**src/rtl/au_cell_seq_pkg.sv**
```systemverilog
// Shared encodings and defaults for the alignment-cell sequencer.
// The AU_CELL_SEQ_LOCAL_ALIGN_EN macro adds the ZERO state to the FSM.
package au_cell_seq_pkg;

    localparam logic [1:0] AU_SUB = 2'b00;
    localparam logic [1:0] AU_ADD = 2'b01;
    localparam logic [1:0] AU_MAX = 2'b10;

    localparam int MATCH_DEFAULT    = 2;
    localparam int MISMATCH_DEFAULT = -1;
    localparam int GAP_DEFAULT      = 1;

    typedef enum logic [2:0] {
        StIdle,
        StDiag,
        StUp,
        StMax1,
        StLeft,
        StMax2,
        StZero,
        StDone
    } state_e;

endpackage

```
**src/rtl/au_cell_seq_au2.sv**
```systemverilog
// Combinational signed arithmetic unit: subtract, add or signed max of two words.
module au_cell_seq_au2
    import au_cell_seq_pkg::*;
#(
    parameter int unsigned MSB = 15
) (
    output logic signed [MSB:0] Out,
    input  logic signed [MSB:0] In1,
    input  logic signed [MSB:0] In2,
    input  logic        [1:0]   ctrl
);

    always_comb begin
        unique case (ctrl)
            AU_SUB:  Out = In1 - In2;
            AU_ADD:  Out = In1 + In2;
            default: Out = (In1 > In2) ? In1 : In2;
        endcase
    end

endmodule

```
**src/rtl/au_cell_seq.sv**
```systemverilog
// Time-multiplexes one AU to compute H = max(diag + s, up - GAP, left - GAP).
// Define AU_CELL_SEQ_LOCAL_ALIGN_EN to clamp the result at zero (local alignment).
module au_cell_seq
    import au_cell_seq_pkg::*;
#(
    parameter int unsigned MSB      = 15,
    parameter int          MATCH    = MATCH_DEFAULT,
    parameter int          MISMATCH = MISMATCH_DEFAULT,
    parameter int          GAP      = GAP_DEFAULT
) (
    input  logic              clk,
    input  logic              rst_n,
    input  logic              in_valid,
    output logic              in_ready,
    input  logic signed [MSB:0] in_diag,
    input  logic signed [MSB:0] in_up,
    input  logic signed [MSB:0] in_left,
    input  logic              in_match,
    output logic              out_valid,
    input  logic              out_ready,
    output logic signed [MSB:0] out_h,
    output logic              busy
);

    localparam int W = int'(MSB) + 1;
    localparam logic signed [MSB:0] MatchW    = W'(MATCH);
    localparam logic signed [MSB:0] MismatchW = W'(MISMATCH);
    localparam logic signed [MSB:0] GapW      = W'(GAP);

    state_e state_q, state_d;
    logic signed [MSB:0] diag_q, diag_d;
    logic signed [MSB:0] up_q, up_d;
    logic signed [MSB:0] left_q, left_d;
    logic                match_q, match_d;
    logic signed [MSB:0] acc_q, acc_d;
    logic signed [MSB:0] tmp_q, tmp_d;

    logic signed [MSB:0] au_in1, au_in2, au_out;
    logic        [1:0]   au_ctrl;

    au_cell_seq_au2 #(
        .MSB (MSB)
    ) u_au2 (
        .Out  (au_out),
        .In1  (au_in1),
        .In2  (au_in2),
        .ctrl (au_ctrl)
    );

    always_comb begin
        state_d = state_q;
        diag_d  = diag_q;
        up_d    = up_q;
        left_d  = left_q;
        match_d = match_q;
        acc_d   = acc_q;
        tmp_d   = tmp_q;
        au_ctrl = AU_MAX;
        au_in1  = acc_q;
        au_in2  = tmp_q;

        unique case (state_q)
            StIdle: begin
                if (in_valid) begin
                    diag_d  = in_diag;
                    up_d    = in_up;
                    left_d  = in_left;
                    match_d = in_match;
                    state_d = StDiag;
                end
            end
            StDiag: begin
                au_ctrl = AU_ADD;
                au_in1  = diag_q;
                au_in2  = match_q ? MatchW : MismatchW;
                acc_d   = au_out;
                state_d = StUp;
            end
            StUp: begin
                au_ctrl = AU_SUB;
                au_in1  = up_q;
                au_in2  = GapW;
                tmp_d   = au_out;
                state_d = StMax1;
            end
            StMax1: begin
                acc_d   = au_out;
                state_d = StLeft;
            end
            StLeft: begin
                au_ctrl = AU_SUB;
                au_in1  = left_q;
                au_in2  = GapW;
                tmp_d   = au_out;
                state_d = StMax2;
            end
            StMax2: begin
                acc_d   = au_out;
`ifdef AU_CELL_SEQ_LOCAL_ALIGN_EN
                state_d = StZero;
`else
                state_d = StDone;
`endif
            end
`ifdef AU_CELL_SEQ_LOCAL_ALIGN_EN
            StZero: begin
                au_in2  = '0;
                acc_d   = au_out;
                state_d = StDone;
            end
`endif
            StDone: begin
                if (out_ready) begin
                    state_d = StIdle;
                end
            end
            default: state_d = StIdle;
        endcase
    end

    always_ff @(posedge clk or negedge rst_n) begin
        if (!rst_n) begin
            state_q <= StIdle;
            diag_q  <= '0;
            up_q    <= '0;
            left_q  <= '0;
            match_q <= 1'b0;
            acc_q   <= '0;
            tmp_q   <= '0;
        end else begin
            state_q <= state_d;
            diag_q  <= diag_d;
            up_q    <= up_d;
            left_q  <= left_d;
            match_q <= match_d;
            acc_q   <= acc_d;
            tmp_q   <= tmp_d;
        end
    end

    // acc only changes in compute states, so out_h is stable while DONE stalls.
    assign in_ready  = (state_q == StIdle);
    assign busy      = (state_q != StIdle);
    assign out_valid = (state_q == StDone);
    assign out_h     = acc_q;

endmodule

```
**config.mk**
```make
export PLATFORM = asap7
export DESIGN_NAME = au_cell_seq
export DESIGN_NICKNAME = d
export VERILOG_FILES = /design/src/rtl/au_cell_seq_pkg.sv /design/src/rtl/au_cell_seq_au2.sv /design/src/rtl/au_cell_seq.sv
export SDC_FILE = /design/constraint.sdc
export NUM_CORES = 1
export LEC_CHECK = 0
export BUFFER_PORTS_ARGS = -buffer_cell BUFx4_ASAP7_75t_R
export CORE_MARGIN = 1.2
export CORE_UTILIZATION = 55
export CORNER = BC
export DETAILED_ROUTE_END_ITERATION = 12
export GPL_TIMING_DRIVEN = 1
export HOLD_SLACK_MARGIN = 12.0
export PLACE_DENSITY_LB_ADDON = 0.2
export REMOVE_ABC_BUFFERS = 1
export SLEW_MARGIN = 20
export SYNTH_ARGS = -nofsm -noshare
export SYNTH_HDL_FRONTEND = slang
export SYNTH_HIERARCHICAL = 1
export SYNTH_MINIMUM_KEEP_SIZE = 0
export SYNTH_SLANG_ARGS = --single-unit
```
**constraint.sdc**
```tcl
# times in ps, capacitances in fF
create_clock -name clk -period 470 [get_ports clk]
set_input_delay 23.5 -clock clk [delete_from_list [all_inputs] [get_ports clk]]
set_output_delay 23.5 -clock clk [all_outputs]
set_load 1 [all_outputs]
```
==> key figures, run 1 <==
Timing
  – Fin Hold WS: about 14 ps
  – Final setup viols: 18
  – Final worst-path cycle share: 101%
  – Final Hold Viols: 0
  – Worst slew pin tran: ~180 ps
  – Slew headroom: between 40% and 50%
  – Setup WS post-layout: -6.83 ps
  – Clock skew: about 4 ps
  – Max-slew violations: 0
  – RSZ-0062 raised after global routing: yes
  – Min Tclk post-route: 477 ps
  – Fmax: 2100 MHz

Critical path
  – Worst setup path end: out_h[13]$_DFFE_PN0P_
  – Startpoint Class: flip-flop
  – Critical path buffers and inverters: 4
  – Crit. Startpoint: state_q[1]$_DFFE_PN0P_
  – R2R setup slack: -7 ps
  – WS Path Type: reg -> reg
  – Family with the most delay on the worst path: compound AO/OA/AOI/OAI gates
  – CP Data Required Time: 514 ps
  – R2r worst-path depth: 22
  – Worst reg2reg path endpoint: out_h[13]$_DFFE_PN0P_
  – Worst r2r src: state_q[1]$_DFFE_PN0P_
  – Slowest-stage cell, CP: DFFASRHQNx1
  – Worst path arrival time: between 500 and 600 ps
  – CP dominant cell by count: AO21x1
  – Slowest stage delay, CP: about 54 ps
  – CP Depth: 22
  – Crit Path Max Fanout: 5
  – Crit. End Element: flip-flop
  – Crit-path cells: XOR2x2 > AND2x4 > OR2x6 > BUFx6f > BUFx12f > OAI21x1 > INVx1 > AO22x2 > AO22x1 > OA211x2 > AO221x2 > AO21x1 > OA211x2 > AO21x2 > FAx1 > BUFx3 > NOR2x2 > AND2x2 > AO21x1 > AO221x1 > OR3x1 > AO21x1

GRT
  – Largest net degree at the start of global routing: 99
  – Global route total overflow: 0
  – First-pass GRT wire length: 3.62 mm
  – Aggregate global-route resource usage: 11.3%
  – Vias in the first global route: 7,518

Clocking
  – Later-pin clock latency in the skew report: 50 ps
  – Worst-path clk slew: 21 ps
  – Clock sinks: between 80 and 90
  – Bufs on Longest Clock Path: 2
  – TritonCTS buffer count: 9
  – CTS tree: built
  – Clk Tree Root Cell: BUFx4
  – H-Tree Depth: 3

Drt
  – Drt first pass iters: 4
  – DRT Wirelength: approximately 2.3 mm
  – DR vias/cell: 7.12
  – WL/cell: around 2.0 µm
  – Initial DRC Count: around 220
  – WL M2: around 740 µm
  – M4 routed WL: 221 µm
  – Post-route ant nets: 0
  – Total number of vias: 8,067
  – M3 Wirelength: around 1.3 mm
  – DRC Markers: 0

Floorplanning
  – Chip height: 15.6 µm
  – Die area: around 240 µm²
  – Row count: 48
  – Initial Utilization: 56.4%
  – Core ar.: 171 µm²
  – IO Count: between 70 and 80
  – Die width: about 16 µm

Finish
  – Multi-input gate area: 57.5 µm²
  – Final Non-Filler Cells: 1,133
  – Area grow syn2layout: 28.5%
  – # nets final: between 1,000 and 1,500
  – # fillers: between 800 and 900
  – Layout cell share with drive strength beyond 1: 44.9%
  – Antenna cells: 0
  – Register Area: 31.8 µm²
  – Util after Layout: ~73%

Yosys
  – Ys async rst share: 100%
  – Avg Synthesized Cell Area: 0.134 µm²
  – Mapped Cells: a little over 700
  – YS warnings: 33
  – Register bit count reported by yosys: between 80 and 90
  – Synth Flop Type: DFFASRHQNx1
  – Distinct cells, synth: 47
  – Sequential fraction of the synthesis area: about a third
  – Mapped Area: just under 100 µm²

Placement
  – Placed insts: 993
  – Routability cong.: 0.611
  – Setup slack at placement: -12.1 ps
  – Number of port buffers: a little over 70
  – Post-DP HPWL: 1.70 mm

Flow run
  – Max cap viols: 0

Outcome
  – Violated checks: setup timing
  – Outcome: finished, violations left

Min path
  – Hold crit path type: in -> reg
## metal layers
layer | track usage [%] | share of wire, %
M4 | 2.58 | 9.7
M6 | 0 | 0
M5 | 2.77 | 3.3
M2 | 23.6 | 32
M3 | 25.7 | 55
M7 | 0 | 0
## layout make-up
class,instances,area share (%)
clock buffers,11,0.989
repair buffers,273,19.2
multi-input cells,526,46.4
clock inverters,5,0.341
inverters,54,2.05
well taps,96,2.26
flip-flops and latches,84,25.7
tie cells,84,2.97
## worst min-delay path by stage
stage	from	endpoint	cells past startpoint
after floorplan	rst_n	diag_q[0]$_DFFE_PN0P_	0
after global placement	in_up[3]	up_q[3]$_DFFE_PN0P_	2
after detailed placement	in_up[8]	up_q[8]$_DFFE_PN0P_	2
after CTS	in_up[3]	up_q[3]$_DFFE_PN0P_	4
after global routing	in_up[14]	up_q[14]$_DFFE_PN0P_	4
final	in_left[4]	left_q[4]$_DFFE_PN0P_	4
## cell usage after synthesis (all sizes together) (15+ instances only)
master       n  share of area [%]
AO21       122                 11
NOR2        91                8.3
MAJ         23                3.1
OAI21       21                2.5
NAND2       16                1.6
AND3        18                1.6
OR3         15                1.4
AND2        48                4.5
AO32        16                1.9
INV         54                2.6
DFFASRHQN   84                 33
OA211       17                2.1
BUF         56                5.1
XNOR2       30                5.0
AO22        15                2.0
## cell families (layout without fill, tap and decap cells)
group / after synthesis / in the layout / synth area share [%]
buffers and inverters: 110 / 343 / 7.69
xor gates and xnor gates: 41 / 41 / 6.86
adders and majority gates: 26 / 26 / 3.77
DFF: 84 / 84 / 33.1
AOI/OAI and AO/OA: 244 / 244 / 28.4
and+or+nand+nor: 214 / 215 / 20.2
other: 1 / 84 / 0.0454
## tightest hold or removal path, stage by stage
cell and delay, ps:
BUFx2 11, BUFx4 17, BUFx2 12, AO21x1 14
## metrics by stage
step | setup TNS, ps | cell area [µm²]
final | -61.1 | 124
after global routing | -300 | 124
after CTS | -17.6 | 123
after detailed placement | -129 | 112
after global placement | -20.7 | 112
after floorplan | -6136 | 95.1
## cells in the final DEF (no fill, tap or decap), types with 4 or more instances in the layout
cell           n
AO21x1       117
BUFx2        113
NOR2x1        91
BUFx3         85
DFFASRHQNx1   84
TIEHIx1       84
BUFx4         80
INVx1         50
AND2x2        44
XNOR2x2       28
MAJx2         23
OAI21x1       21
AND3x1        18
OA211x2       17
AO32x1        16
OR3x1         15
AOI211x1      14
NAND2x1       13
AO22x1        12
XOR2x2        11
OR2x2         10
OA21x2         7
AO221x1        6
AOI21x1        6
AO21x2         5
AND2x4         4
INVx3          4
OAI22x1        4
OA31x2         4
AND4x1         4
## registers in the layout (all words and copies together) (netlist names)
register	count
diag_q	16
left_q	16
match_q	1
out_h	16
state_q	3
tmp_q	16
up_q	16
## timing repair
action	CTS	global route
gates cloned	1	1
hold buffers	103	9
hold endpoints to repair	97	15
setup buffers	9	1
setup endpoints to repair	25	28
pin swaps	16	13
resized for setup	9	7
Power of run 1 is not shown: default switching activity piles up to over one toggle a cycle in this logic, so the estimate is an artifact.
==> run 2: changes to the inputs <==
CELL_PAD_IN_SITES_DETAIL_PLACEMENT = 0   (was unset)
CELL_PAD_IN_SITES_GLOBAL_PLACEMENT = 1   (was unset)
CORE_UTILIZATION = 44   (was 55)
==> key figures, run 2 (synthesized netlist as in run 1, its figures left out) <==
Timing
  – Min Tclk post-route: roughly 480 ps
  – Fmax: approximately 2100 MHz
  – Setup WS post-layout: -11.6 ps
  – Final setup viols: 24
  – Max-slew violations: 0
  – Worst slew pin tran: around 220 ps
  – Final worst-path cycle share: 102%
  – Clock skew: around 3.6 ps
  – Final Hold Viols: 0
  – RSZ-0062 raised after global routing: yes
  – Setup_tns: -189 ps
  – Slew headroom: between 30% and 40%

Clocking
  – Clk Tree Root Cell: BUFx4
  – Bufs on Longest Clock Path: 2
  – Clock sinks: 84
  – H-Tree Depth: 3
  – TritonCTS buffer count: 9
  – CTS tree: built
  – Worst-path clk slew: slightly below 20 ps
  – Later-pin clock latency in the skew report: 48 ps

Placement
  – Post-DP HPWL: approximately 1.8 mm
  – Routability cong.: around 0.6
  – Setup slack at placement: -14.0 ps
  – Number of port buffers: ~70
  – Post-DP Area: 113 µm²

Finish
  – # nets final: roughly 1,100
  – Design area: 124 µm²
  – Antenna cells: 0
  – Layout cell share with drive strength beyond 1: 44.6%
  – Most common cell after layout, fill and taps aside: AO21x1
  – Util after Layout: around 58%
  – # fillers: about 1,100
  – Area grow syn2layout: 28.6%
  – Most frequent cells in the layout: AO21x1, BUFx2, NOR2x1

Min path
  – Hold crit path type: in -> async

GRT
  – Vias in the first global route: roughly 7,700
  – First-pass GRT wire length: between 3 and 4 mm
  – Global route total overflow: 0
  – Aggregate global-route resource usage: 9.67%
  – Largest net degree at the start of global routing: 99

Drt
  – Initial DRC Count: 163
  – Drt first pass iters: 4
  – DRC Markers: 0
  – WL M2: 870 µm
  – DRT Wirelength: about 2.4 mm
  – M4 routed WL: ~190 µm
  – Post-route ant nets: 0
  – WL/cell: just over 2 µm
  – DR vias/cell: ~7
  – M3 Wirelength: 1.25 mm
  – Total number of vias: roughly 8,000

Critical path
  – WS Path Type: reg -> reg
  – Crit Path Max Fanout: 6
  – Startpoint Class: flip-flop
  – CP Data Required Time: 513 ps
  – Family with the most delay on the worst path: compound AO/OA/AOI/OAI gates
  – Slowest-stage cell, CP: DFFASRHQNx1
  – Slowest stage delay, CP: approximately 54 ps
  – Crit. End Element: flip-flop
  – Critical path buffers and inverters: 3
  – Crit-path cells: AND2x4 > NAND2x2 > INVx5 > OR2x6 > INVx6 > AOI211x1 > XNOR2x1 > OA211x2 > OA31x2 > OA211x2 > AO221x2 > AO21x1 > OA211x2 > AO21x2 > FAx1 > BUFx3 > NOR2x1 > AND2x2 > AO21x1 > AO22x1 > AO21x2 > AO21x1
  – Worst path arrival time: 525 ps

Floorplanning
  – Die width: between 15 and 20 µm
  – IO Count: slightly above 70
  – Core ar.: 215 µm²
  – Row count: 54
  – Initial Utilization: 44.8%
  – Chip height: about 17 µm
  – Die area: between 200 and 300 µm²

Outcome
  – Outcome: finished, violations left
  – Violated checks: setup timing

Flow run
  – Max cap viols: 0
-- run 2: stage by stage --
step	std cells	hold WS, ps
finish	1142	11.1
global placement	1011	43.8
detailed placement	1011	44.0
CTS	1136	13.1
floorplan	747	6.60
global route	1142	12.0
-- run 2: worst min-delay path, cell delays in order --
cell,delay [ps]
BUFx2,10
BUFx2,11
BUFx4,44
-- run 2: timing repair --
| item | CTS | global route |
|---|---|---|
| setup buffers | 5 | 5 |
| resized for setup | 9 | 6 |
| pin swaps | 16 | 16 |
| hold buffers | 103 | 1 |
| setup endpoints to repair | 28 | 28 |
| gates cloned | 1 | 0 |
| hold endpoints to repair | 98 | 2 |
-- run 2: layout make-up --
cell class	count	area, µm²	share of cell area, %
tie cells	84	3.67	2.97
clock inverters	2	0.190	0.153
repair buffers	270	23.7	19.1
flip-flops and latches	84	31.8	25.7
inverters	54	2.54	2.05
well taps	108	3.15	2.54
clock buffers	14	1.55	1.25
multi-input cells	526	57.3	46.2
-- run 2: worst paths after layout --
| check | start | endpoint | slack (ps) | cells after the start |
|---|---|---|---|---|
| max reg2reg | state_q[1]$_DFFE_PN0P_ | out_h[7]$_DFFE_PN0P_ | -12 | 22 |
| min | rst_n | up_q[13]$_DFFE_PN0P_ | 11 | 3 |
| max in group asynchronous | rst_n | tmp_q[4]$_DFFE_PN0P_ | 394 | 3 |
| min reg2reg | tmp_q[1]$_DFFE_PN0P_ | tmp_q[1]$_DFFE_PN0P_ | 51 | 2 |
| min in group clk | in_up[10] | up_q[10]$_DFFE_PN0P_ | 14 | 4 |
| max | state_q[1]$_DFFE_PN0P_ | out_h[7]$_DFFE_PN0P_ | -12 | 22 |
-- run 2: per-layer routing --
metal	vias up	GRT usage (%)	part of all wire, %
M3	459	21.2	53
M6	0	0	0
M2	4406	21.0	37
M7	-	0	0
M4	54	2.42	8.0
M1	3024	-	-
M5	0	1.97	2.5
Power of run 2 is left out for the same reason.
==> run 3: changes to the inputs <==
RECOVER_POWER = 50   (was unset)
==> key figures, run 3 (synthesized netlist as in run 1, its figures left out) <==
Clocking
  – Clk Tree Root Cell: BUFx4
  – TritonCTS buffer count: 9
  – Later-pin clock latency in the skew report: ~48 ps
  – CTS tree: built
  – Worst-path clk slew: between 15 and 20 ps
  – Clock sinks: 84
  – H-Tree Depth: 3
  – Bufs on Longest Clock Path: 2

Outcome
  – Outcome: finished, violations left
  – Violated checks: setup timing

Critical path
  – WS Path Type: reg -> reg
  – Worst path arrival time: around 520 ps
  – CP Data Required Time: slightly above 500 ps
  – Startpoint Class: flip-flop
  – Crit. End Element: flip-flop
  – Crit Path Max Fanout: 6

Floorplanning
  – Chip height: approximately 17 µm
  – Core ar.: 215 µm²
  – Initial Utilization: 44.8%
  – Row count: 54
  – Die area: approximately 300 µm²
  – IO Count: between 70 and 80
  – Die width: 17.2 µm

Finish
  – Util after Layout: between 50% and 60%
  – Area grow syn2layout: 28.6%
  – Most common cell after layout, fill and taps aside: AO21x1
  – Most frequent cells in the layout: AO21x1, BUFx2, NOR2x1
  – Layout cell share with drive strength beyond 1: 44.6%
  – # nets final: 1,085
  – Antenna cells: 0

Timing
  – Fin Hold WS: between 10 and 15 ps
  – RSZ-0062 raised after global routing: yes
  – Setup WS post-layout: -11.6 ps
  – Slew headroom: approximately 1.8%
  – Final worst-path cycle share: 102%
  – Clock skew: 3.57 ps
  – Fmax: 2080 MHz
  – Final setup viols: 24
  – Final Hold Viols: 0
  – Worst slew pin tran: approximately 310 ps
  – Min Tclk post-route: 482 ps
  – Max-slew violations: 0

GRT
  – Global route total overflow: 0
  – First-pass GRT wire length: 3.78 mm
  – Aggregate global-route resource usage: 9.67%
  – Largest net degree at the start of global routing: 99
  – Vias in the first global route: between 7,000 and 8,000

Flow run
  – Max cap viols: 0

Drt
  – Initial DRC Count: between 150 and 200
  – DRT Wirelength: about 2.4 mm
  – WL/cell: between 2 and 2.5 µm
  – Post-route ant nets: 0
  – Drt first pass iters: 4
  – DR vias/cell: between 6 and 7
  – DRC Markers: 0
  – Total number of vias: 7,944

Min path
  – Hold crit path type: in -> reg

Placement
  – Routability cong.: 0.591
  – Number of port buffers: 71
  – Post-DP HPWL: 1.80 mm
run 3: cell count changes in the layout (fill, tap and decap cells not counted):
cell / change
BUFx2: +1
BUFx4: -1
run 3: final cells by class:
class                      instances  area [µm²]
inverter                          54        2.54
multi-input combinational        526        57.3
clock buffer                      14        1.55
tap                              108        3.15
tie                               84        3.67
timing repair buffer             270        23.6
clock inverter                     2       0.190
sequential                        84        31.8
fill                            1146        91.1
run 3: worst paths after layout:
kind / startpoint / end / slack (ps) / cells after the start
worst max-delay path: state_q[1]$_DFFE_PN0P_ / out_h[7]$_DFFE_PN0P_ / -12 / 22
worst min-delay path: in_up[10] / up_q[10]$_DFFE_PN0P_ / 14 / 4
min in group asynchronous: rst_n / up_q[13]$_DFFE_PN0P_ / 41 / 3
worst max register to register: state_q[1]$_DFFE_PN0P_ / out_h[7]$_DFFE_PN0P_ / -12 / 22
max in group asynchronous: rst_n / tmp_q[4]$_DFFE_PN0P_ / 351 / 3
worst min register to register: tmp_q[1]$_DFFE_PN0P_ / tmp_q[1]$_DFFE_PN0P_ / 51 / 2
run 3: routing by layer:
metal / GRT usage (%) / share of wire (%) / routed length, µm
M3: 21.2 / 53 / 1250
M6: 0 / 0 / 0
M5: 1.97 / 2.5 / 60
M7: 0 / 0 / 0
M4: 2.42 / 8.0 / 191
M2: 21.0 / 37 / 870
run 3: metrics by stage:
step / cell area, µm² / setup slack [ps] / setup TNS (ps) / cells
6_report: 124 / -11.6 / -189 / 1142
5_1_grt: 124 / -19.4 / -409 / 1142
4_1_cts: 123 / -4.98 / -41.4 / 1136
3_5_place_dp: 113 / -14.0 / -161 / 1011
3_3_place_gp: 113 / -6.94 / -44.3 / 1011
2_1_floorplan: 95.1 / -213 / -6136 / 747
run 3: repair_timing:
action,in CTS,in global routing
pin swaps,16,16
gates cloned,1,0
hold buffers,103,1
resized for setup,9,6
setup endpoints to repair,28,28
setup buffers,5,5
endpoints found under the hold margin,98,2
run 3: critical path, stage by stage, from the launching register on:
cell         delay, ps
DFFASRHQNx1         54
AND2x4              23
NAND2x2             13
INVx5                6
OR2x6               21
INVx6                8
AOI211x1            21
XNOR2x1             22
OA211x2             29
OA31x2              21
OA211x2             25
AO221x2             27
AO21x1              14
OA211x2             24
AO21x2              20
FAx1                16
BUFx3               22
NOR2x1              17
AND2x2              19
AO21x1              15
AO22x1              19
AO21x2              20
AO21x1              16
Power of run 3 is left out for the same reason.
